### src/rtl/crc_receiver.sv
// CRC receiver: recomputes an MSB-first CRC over the payload of each accepted
// codeword, STEP bits per cycle, and reports pass/fail plus frame/error counters.
module crc_receiver #(
   parameter int                BW     = 40,
   parameter int                CRC_BW = 8,
   parameter logic [CRC_BW-1:0] POLY   = 8'h07,
   parameter int                STEP   = 8,
   parameter int                CNT_W  = 16
) (
   input  logic                 clk,
   input  logic                 rstn,
   input  logic [BW+CRC_BW-1:0] in_codeword,
   input  logic                 in_valid,
   output logic                 in_ready,
   output logic [BW-1:0]        out_payload,
   output logic                 out_crc_err,
   output logic                 out_valid,
   input  logic                 out_ready,
   output logic [CNT_W-1:0]     frame_cnt,
   output logic [CNT_W-1:0]     err_cnt
);

   localparam int NSTEP = BW / STEP;
   localparam int SCW   = (NSTEP > 1) ? $clog2(NSTEP) : 1;

   typedef enum logic [1:0] {IDLE, CALC, DONE} state_t;

   state_t              state, state_next;
   logic [BW-1:0]       payload_q;
   logic [BW-1:0]       data_q;
   logic [CRC_BW-1:0]   rx_crc_q;
   logic [CRC_BW-1:0]   crc_q;
   logic [CRC_BW-1:0]   crc_next;
   logic [SCW-1:0]      step_q;
   logic                last_step;
   logic                accept;
   logic                out_hs;

   assign in_ready  = (state == IDLE) || ((state == DONE) && out_ready);
   assign out_valid = (state == DONE);
   assign accept    = in_valid && in_ready;
   assign out_hs    = out_valid && out_ready;
   assign last_step = (step_q == SCW'(NSTEP - 1));

   // One LFSR step per payload bit; data_q is consumed from its MSB end.
   always_comb begin
      crc_next = crc_q;
      for (int i = 0; i < STEP; i++) begin
         crc_next = {crc_next[CRC_BW-2:0], 1'b0}
                  ^ ({CRC_BW{crc_next[CRC_BW-1] ^ data_q[BW-1-i]}} & POLY);
      end
   end

   // NOTE: every path assigns state_next first so no latch is inferred.
   always_comb begin
      state_next = state;
      case (state)
         IDLE:    if (in_valid) state_next = CALC;
         CALC:    if (last_step) state_next = DONE;
         DONE:    if (out_ready) state_next = in_valid ? CALC : IDLE;
         default: state_next = IDLE;
      endcase
   end

   // NOTE: sequential state uses non-blocking assignments only.
   always_ff @(posedge clk or negedge rstn) begin
      if (!rstn) state <= IDLE;
      else       state <= state_next;
   end

   always_ff @(posedge clk or negedge rstn) begin
      if (!rstn) begin
         payload_q   <= '0;
         data_q      <= '0;
         rx_crc_q    <= '0;
         crc_q       <= '0;
         step_q      <= '0;
         out_payload <= '0;
         out_crc_err <= 1'b0;
      end else if (accept) begin
         payload_q <= in_codeword[BW+CRC_BW-1:CRC_BW];
         data_q    <= in_codeword[BW+CRC_BW-1:CRC_BW];
         rx_crc_q  <= in_codeword[CRC_BW-1:0];
         crc_q     <= '0;
         step_q    <= '0;
      end else if (state == CALC) begin
         data_q <= data_q << STEP;
         crc_q  <= crc_next;
         step_q <= step_q + 1'b1;
         if (last_step) begin
            out_payload <= payload_q;
            out_crc_err <= (crc_next != rx_crc_q);
         end
      end
   end

   always_ff @(posedge clk or negedge rstn) begin
      if (!rstn) begin
         frame_cnt <= '0;
         err_cnt   <= '0;
      end else if (out_hs) begin
         frame_cnt <= frame_cnt + 1'b1;
         if (out_crc_err && (err_cnt != '1)) err_cnt <= err_cnt + 1'b1;
      end
   end

endmodule

### config.mk
export PLATFORM = ihp-sg13g2
export DESIGN_NAME = crc_receiver
export DESIGN_NICKNAME = d
export VERILOG_FILES = /design/src/rtl/crc_receiver.sv
export SDC_FILE = /design/constraint.sdc
export NUM_CORES = 1
export LEC_CHECK = 0
export ABC_AREA = 1
export BUFFER_PORTS_ARGS = -buffer_cell sg13g2_buf_1
export CORE_UTILIZATION = 45
export CTS_CLUSTER_SIZE = 8
export DETAILED_ROUTE_END_ITERATION = 8
export PLACE_DENSITY = 0.68
export SLEW_MARGIN = 10
export SYNTH_ARGS = -nofsm -noshare
export SYNTH_HDL_FRONTEND = slang
export SYNTH_SLANG_ARGS = --single-unit
### constraint.sdc
create_clock -name clk -period 3.5 [get_ports clk]
set_input_delay 0.7 -clock clk [delete_from_list [all_inputs] [get_ports clk]]
set_output_delay 0.7 -clock clk [all_outputs]
set_load 0.005 [all_outputs]
==> impl_metrics.yaml, run 1 <==
outcome:
  status: "finished, violations left"
  violations: "max-fanout violations"
drt:
  dr.pass1.iters: 6
  wirelength_um: 24500
  dr_total_vias: 5531
  routed_via_density: 5.58
  wl_per_cell_um: 24.7
  drc_errors: 0
  postRouteAntennaNets: 0
  drtIter0Drc: 229
global_route:
  grt_antenna_before_repair: 0
  grt_pass1_vias: 6028
  grt_overflow: 0
  grt_max_degree: 17
  grt_usage_pct: 7.73
  grt_pass1_wl_um: 38900
logic_synthesis:
  yosysTopAreaCell: "dfrbpq_1"
  synth_most_common_cell: "nand2_1"
  yosys_warnings: 1
  synth.net_count: 815
  synth_seq_cells: 174
  yosys-top-cells-area: "dfrbpq_1 (63%), nand2_1 (9.5%), o21ai_1 (7.1%)"
  syn_avg_cell_area_um2: 17.7
  synth_top_cell_area_share_pct: 63.1
  syn_inst: 763
  syn_area_um2: 13500
  synthFlopType: "dfrbpq_1"
  yosysSeqAreaShare_pct: 63.1
  synth.distinct_cells: 22
  ys_top_cells_by_count: "nand2_1 (177), dfrbpq_1 (174), o21ai_1 (106)"
clocking:
  clk_pin_slew_ps: 30
  clk_path_buf_depth: 3
  clock-sinks: 174
  hold_buffers: 0
  htree_levels: 5
  cts_tree: "done"
  cts_resized: 0
  cts_root_buf: "buf_8"
  post-cts-setup-buffers: 0
  cts_inserted_buffers: 49
  clock_latency_ps: 370
place:
  hpwl_um: 19000
  portBuffers: 126
  gp_congestion: 0.516
  placed_area_um2: 14700
timing:
  fin_crit_sh_pct: 66.8
  finalCriticalPeriod_ps: 2340
  drv_fanout: 1
  slew_violations: 0
  setup_tns_ps: 0
  tightest_slew_ps: 314
  rsz0062_at_grt: "false"
  hold_violations: 0
  hold_ws_ps: 283
  skew_ps: 12.2
  max_freq_mhz: 428
  max_slew_margin_pct: 87.5
  finalSetupViolations: 0
floorplanning:
  die_width_um: 208
  coreArea_um2: 29400
  ioPinCount: 127
  die_area_um2: 43400
  die_h_um: 208
  tapCellCount: 0
  initial_core_util_pct: 46.0
  placementRows: 45
layout:
  regArea_um2: 8520
  nets: 1031
  diodes: 0
  final_layout_size_suffix_gt1_share_pct: 7.97
  stdcell_area_um2: 16300
  multi_input_area_um2: 4260
  fillerInstances: 1567
  area_growth_pct: 20.3
critical_path:
  start_kind: "register"
  cp.arrival_ps: 2600
  crit_required_ps: 3760
  path_max_fanout: 8
  endpoint_kind: "register"
  crit_type: "reg -> reg"
power_and_ir_drop:
  powerDensity_nw_per_um2: 482
  p_leak_nw: 924
  ir_worst_vdd_uv: 9840
flow_run:
  max-cap-violations: 0
min_path:
  min_path_type: "reg -> reg"
==> cells by family after synthesis <==
kind of cell / synth area share (%)
AO/OA/AOI/OAI: 8.12
multiplexers: 0.537
buffers and inverters: 5.38
AND/OR/NAND/NOR: 18.6
flip-flops: 63.1
XOR/XNOR: 4.30
==> area by class of cell <==
class | instances | area share [%]
flip-flops and latches | 174 | 52.4
repair buffers | 197 | 8.80
clock inverters | 14 | 0.469
clock buffers | 49 | 9.25
inverters | 85 | 2.86
multi-input cells | 472 | 26.2
==> routing by layer <==
layer | GRT usage, % | part of all wire, % | routed length, µm | up-vias
Metal5 | 0 | 0 | 0 | -
Metal4 | 0 | 0.94 | 231 | 0
Metal2 | 19.4 | 54 | 13300 | 2460
Metal1 | - | - | - | 3030
Metal3 | 12.3 | 45 | 10900 | 41
==> cells in the final DEF, fill, tap and decap left out <==
master | netlist | layout
o21ai_1 | 106 | 106
buf_2 | 0 | 1
nor2_2 | 1 | 1
dfrbpq_1 | 174 | 174
nand2_2 | 22 | 22
nand4_1 | 6 | 6
nand2b_1 | 1 | 1
nand3_1 | 53 | 53
buf_1 | 29 | 196
nor2_1 | 25 | 25
nand2_1 | 177 | 177
mux2_1 | 4 | 4
a21oi_1 | 15 | 15
nor3_2 | 5 | 5
inv_1 | 84 | 98
xor2_1 | 10 | 10
buf_16 | 0 | 16
nor2b_1 | 9 | 9
buf_8 | 1 | 33
inv_2 | 1 | 1
nor4_1 | 1 | 1
nor3_1 | 7 | 7
xnor2_1 | 30 | 30
==> metrics by stage <==
stage	worst slack, ps	total power, mW	util [%]	instances
CTS	1160	7.88	55.3	991
floorplan	1600	5.24	-	763
detailed placement	934	5.86	49.9	928
global route	848	8.24	55.3	991
finish	1160	7.84	55.3	991
global placement	1040	5.82	49.9	928
==> critical path, cell delays in order (launching register included) <==
cell,delay [ps]
dfrbpq_1,230
nand2_2,90
nor3_2,170
nand4_1,250
nor3_2,190
nand3_1,260
nor3_2,150
nand3_1,310
nand2_2,160
buf_1,270
nand2_2,90
nand2_2,40
==> where the power goes <==
| part | internal [mW] | total [mW] | switching (mW) |
|---|---|---|---|
| registers | 3.81 | 4.05 | 0.236 |
| logic | 0.709 | 1.77 | 1.07 |
| clock network | 1.37 | 2.01 | 0.645 |
==> final timing paths <==
path,start,end,slack (ps),cells past startpoint
worst max-delay path,err_cnt[0],err_cnt[8],1160,11
worst min-delay path,out_payload[34],out_payload[34],280,2
worst max register to register,err_cnt[0],err_cnt[8],1160,11
worst min register to register,out_payload[34],out_payload[34],280,2
max in group asynchronous,rstn,out_payload[0],1880,5
min in group asynchronous,rstn,payload_q[17],730,2
==> flip-flops by register name, summed over array words and instances (netlist names) <==
signal and flops:
out_crc_err 1, crc_q 8, out_payload 40, step_q 3
rx_crc_q 8, state 2, err_cnt 16, data_q 40
payload_q 40, frame_cnt 16
Note: power is estimated with default switching activity, not from simulation.
==> run 2: changes to the inputs <==
--- a/config.mk
+++ b/config.mk
@@ -5,7 +5,7 @@
 export SDC_FILE = /design/constraint.sdc
 export NUM_CORES = 1
 export LEC_CHECK = 0
-export ABC_AREA = 1
+export ABC_AREA = 0
 export BUFFER_PORTS_ARGS = -buffer_cell sg13g2_buf_1
 export CORE_UTILIZATION = 45
 export CTS_CLUSTER_SIZE = 8
==> constraint.sdc (replaced) <==
create_clock -name clk -period 2.3 [get_ports clk]
set_input_delay 0.46 -clock clk [delete_from_list [all_inputs] [get_ports clk]]
set_output_delay 0.46 -clock clk [all_outputs]
set_load 0.005 [all_outputs]
==> impl_metrics.yaml, run 2 <==
outcome:
  status: "finished, violations left"
  violations: "max-fanout violations"
floorplanning:
  coreArea_um2: 28400
  tapCellCount: 0
  die_width_um: 206
  die_h_um: 206
  die_area_um2: 42600
  initial_core_util_pct: 46.5
  placementRows: 44
  ioPinCount: 127
drt:
  wl_metal3_um: 10700
  dr_total_vias: 4843
  routed_via_density: 6.03
  drtIter0Drc: 150
  postRouteAntennaNets: 0
  wl_metal2_um: 12500
  dr.pass1.iters: 4
  maxUsedRoutingLayer: "Metal4"
  drc_errors: 0
  wl_per_cell_um: 29.3
  metal4WireLength_um: 353
  wirelength_um: 23600
timing:
  slew_violations: 0
  hold_violations: 0
  fin_crit_sh_pct: 70.0
  skew_ps: 4.20
  finalCriticalPeriod_ps: 1610
  setup_ws_ps: 691
  tightest_slew_ps: 397
  max_slew_margin_pct: 84.2
  rsz0062_at_grt: "false"
  drv_fanout: 1
  setup_tns_ps: 0
  max_freq_mhz: 621
  finalSetupViolations: 0
layout:
  final_layout_size_suffix_gt1_share_pct: 7.72
  fillerInstances: 1440
  diodes: 0
  nets: 843
  area_growth_pct: 20.7
  final_common_cell: "buf_1"
  finalNonFillerCells: 803
  top_regs: "data_q: 40 flops, out_payload: 40 flops, payload_q: 40 flops"
  mostFrequentLayoutCells: "buf_1 (184), dfrbpq_1 (174), nand2_1 (89)"
place:
  hpwl_um: 18200
  dp_slack_ps: 500
  gp_congestion: 0.538
  dp.cells: 740
  portBuffers: 126
clocking:
  clock-sinks: 174
  htree_levels: 5
  hold_buffers: 0
  cts_tree: "done"
  cts_root_buf: "buf_8"
  cts_resized: 0
  clk_pin_slew_ps: 30
  cts_inserted_buffers: 49
  clk_path_buf_depth: 3
  clock_latency_ps: 370
  post-cts-setup-buffers: 0
global_route:
  grt_pass1_vias: 5228
  grt_antenna_before_repair: 0
  grt_max_degree: 17
  grt_usage_pct: 7.41
  grt_pass1_wl_um: 36500
  grt_overflow: 0
logic_synthesis:
  synth_seq_cells: 174
  synth_top_cell_area_share_pct: 64.5
  synth_most_common_cell: "dfrbpq_1"
  yosys_warnings: 1
  ys_top_cells_by_count: "dfrbpq_1 (174), nand2_1 (89), mux2_1 (88)"
  synth.distinct_cells: 31
  syn_avg_cell_area_um2: 22.9
  yosysSeqAreaShare_pct: 64.5
  synth.net_count: 630
  yosysTopAreaCell: "dfrbpq_1"
  syn_inst: 578
  syn_area_um2: 13200
  yosys-top-cells-area: "dfrbpq_1 (64%), mux2_1 (12%), nand2_1 (4.9%)"
  synthFlopType: "dfrbpq_1"
power_and_ir_drop:
  power_mw: 11.9
  p_leak_nw: 898
  ir_worst_vdd_uv: 9520
  powerDensity_nw_per_um2: 746
critical_path:
  start_kind: "register"
  rrSetupSlack_ps: 690
  crit_type: "reg -> reg"
  cp.arrival_ps: 1860
  crit_required_ps: 2550
  endpoint_kind: "register"
  path_max_fanout: 8
min_path:
  min_path_type: "in -> reg"
flow_run:
  max-cap-violations: 0
## run 2: stage by stage
| stage | instance area (µm²) | hold slack, ps | util, % |
|---|---|---|---|
| global placement | 14400 | 264 | 50.6 |
| finish | 16000 | 280 | 56.2 |
| CTS | 16000 | 263 | 56.2 |
| floorplan | 13200 | 260 | - |
| detailed placement | 14400 | 274 | 50.6 |
| global route | 16000 | 253 | 56.2 |
## run 2: where the power goes
group | total, mW | internal, mW | switching, mW
Combinational | 2.62 | 1.36 | 1.25
Clock | 3.06 | 2.08 | 0.980
Sequential | 6.23 | 5.78 | 0.448
## run 2: area by class of cell
cell class / instances / area (µm²) / share of cell area, %
multi-input cells: 361 / 4370 / 27.4
inverters: 14 / 78.0 / 0.489
clock inverters: 14 / 76.2 / 0.477
repair buffers: 191 / 1400 / 8.80
clock buffers: 49 / 1500 / 9.42
flip-flops and latches: 174 / 8520 / 53.4
## run 2: worst paths after layout
path                                      from  cells after the start              end
worst max-delay path                  state[0]                      6   out_payload[9]
worst min-delay path            in_codeword[1]                      2      rx_crc_q[1]
worst max register to register        state[0]                      6   out_payload[9]
worst min register to register   frame_cnt[15]                      1    frame_cnt[15]
max in group asynchronous                 rstn                      4     payload_q[7]
min in group asynchronous                 rstn                      2  out_payload[16]
## run 2: worst max-delay path, cell delays in order, from the launching register on
cell and delay, ps:
dfrbpq_1 200, nor2b_1 360, nand2_1 160, buf_1 240, buf_1 200, buf_1 180
mux2_1 160
## run 2: metal layers
| metal | track usage (%) | vias to the layer above |
|---|---|---|
| Metal5 | 0 | - |
| Metal4 | 0.167 | 0 |
| Metal3 | 12.1 | 44 |
| Metal2 | 18.0 | 2225 |
| Metal1 | - | 2574 |
## run 2: logic make-up (layout without fill, tap and decap cells)
logic type	count (synthesis)	in the layout	synth area share, %
flip-flops	174	174	64.5
XOR/XNOR	59	59	6.48
multiplexers	88	88	12.1
AND/OR/NAND/NOR	149	149	9.40
buffers and inverters	43	268	2.48
AO/OA/AOI/OAI	65	65	5.12
==> run 3: changes to the inputs <==
--- a/config.mk
+++ b/config.mk
@@ -5,7 +5,7 @@
 export SDC_FILE = /design/constraint.sdc
 export NUM_CORES = 1
 export LEC_CHECK = 0
-export ABC_AREA = 0
+export ABC_AREA = 1
 export BUFFER_PORTS_ARGS = -buffer_cell sg13g2_buf_1
 export CORE_UTILIZATION = 45
 export CTS_CLUSTER_SIZE = 8
==> constraint.sdc (replaced) <==
create_clock -name clk -period 1.6 [get_ports clk]
set_input_delay 0.32 -clock clk [delete_from_list [all_inputs] [get_ports clk]]
set_output_delay 0.32 -clock clk [all_outputs]
set_load 0.005 [all_outputs]
==> impl_metrics.yaml, run 3 (same netlist as run 1, synthesis figures left out) <==
clocking:
  cts_tree: "done"
  cts_root_buf: "buf_8"
  hold_buffers: 0
  cts_inserted_buffers: 49
  clock-sinks: 174
  htree_levels: 5
  clk_path_buf_depth: 3
  clk_pin_slew_ps: 30
  clock_latency_ps: 370
floorplanning:
  placementRows: 45
  tapCellCount: 0
  initial_core_util_pct: 46.0
  coreArea_um2: 29400
  die_h_um: 208
  ioPinCount: 127
  die_area_um2: 43400
  die_width_um: 208
layout:
  final_layout_size_suffix_gt1_share_pct: 10.7
  stdcell_area_um2: 16700
  fillerInstances: 1566
  finalNonFillerCells: 1030
  diodes: 0
  mostFrequentLayoutCells: "buf_1 (209), nand2_1 (177), dfrbpq_1 (172)"
  area_growth_pct: 23.9
  nets: 1070
  post-route-util_pct: 56.9
  final_common_cell: "buf_1"
  top_regs: "data_q: 40 flops, out_payload: 40 flops, payload_q: 40 flops"
timing:
  tightest_slew_ps: 247
  slew_violations: 0
  setup_tns_ps: 0
  skew_ps: 4.35
  drv_fanout: 1
  finalSetupViolations: 0
  max_slew_margin_pct: 90.2
  hold_violations: 0
  max_freq_mhz: 651
  finalCriticalPeriod_ps: 1540
  fin_crit_sh_pct: 96.1
drt:
  wirelength_um: 24800
  dr.pass1.iters: 4
  wl_per_cell_um: 24.1
  routed_via_density: 5.49
  postRouteAntennaNets: 0
  dr_total_vias: 5657
  drc_errors: 0
  drtIter0Drc: 255
place:
  portBuffers: 126
  dp.cells: 959
  gp_congestion: 0.523
  hpwl_um: 19200
  placed_area_um2: 15100
critical_path:
  slowest_stage: "dfrbpq_2"
  start_kind: "register"
  crit_required_ps: 1860
  crit_type: "reg -> reg"
  startpoint: "err_cnt[0]"
  critPathMaxStageDelay_ps: 190
  path_max_fanout: 7
  path_cells: "nand2_2, nor3_2, nand4_1, nor3_2, nand3_1, nor3_2, nand3_1, buf_4, buf_1, nand3_1, nand2_2"
  endpoint_kind: "register"
  r2r-start: "err_cnt[0]"
  cp.arrival_ps: 1790
outcome:
  status: "finished, violations left"
  violations: "max-fanout violations"
power_and_ir_drop:
  p_leak_nw: 900
  ir_worst_vdd_uv: 151000
  power_mw: 17.2
  powerDensity_nw_per_um2: 1030
flow_run:
  max-cap-violations: 0
global_route:
  grt_pass1_vias: 6072
  grt_pass1_wl_um: 38500
  grt_antenna_before_repair: 0
  grt_overflow: 0
  grt_usage_pct: 7.72
  grt_max_degree: 17
min_path:
  min_from: "in_codeword[13]"
  min_path_type: "in -> reg"
[run 3: what timing repair did]
item | 4_1_cts | 5_1_grt
setup endpoints to repair | 0 | 4
gates resized for setup | 0 | 5
setup buffers | 0 | 8
endpoints found under the hold margin | 0 | 0
[run 3: layout make-up]
type,count,area [µm²],share of cell area [%]
Sequential cell,174,8530,51.0
Multi-Input combinational cell,472,4260,25.5
Timing Repair Buffer,236,1900,11.3
Clock buffer,49,1500,8.99
Inverter,85,468,2.80
Clock inverter,14,76.2,0.455
[run 3: final timing paths]
| kind | endpoint | slack, ps | cells after the start |
|---|---|---|---|
| hold reg to reg | out_payload[6] | 280 | 2 |
| min in group asynchronous | out_payload[21] | 440 | 2 |
| setup reg to reg | err_cnt[3] | 60 | 11 |
| hold / removal | data_q[5] | 140 | 3 |
| max in group asynchronous | payload_q[24] | 850 | 4 |
| setup / recovery | err_cnt[3] | 60 | 11 |
[run 3: worst max-delay path: cells and delay by family, from the launching register on]
family | cells | cell delay, ps
buffers and inverters | 2 | 220
and+or+nand+nor | 9 | 1020
DFF | 1 | 190
[run 3: per-layer routing]
layer / track usage (%) / up-vias / routed length, µm
Metal2: 18.9 / 2506 / 13700
Metal1: - / 3117 / -
Metal5: 0 / - / 0
Metal3: 12.5 / 34 / 11000
Metal4: 0.0410 / 0 / 155
[run 3: stage by stage]
| step | hold WS [ps] | setup slack [ps] |
|---|---|---|
| final | 136 | 62.7 |
| after CTS | 114 | 79.8 |
| after detailed placement | 281 | 92.6 |
| after global placement | 277 | 122 |
| after floorplan | 272 | 9.74 |
| after global routing | 111 | -39.7 |
[run 3: power by group]
part / total [mW] / switching, mW / internal (mW)
sequential: 8.84 / 0.498 / 8.35
clock: 4.39 / 1.40 / 2.99
combinational: 3.98 / 2.34 / 1.65
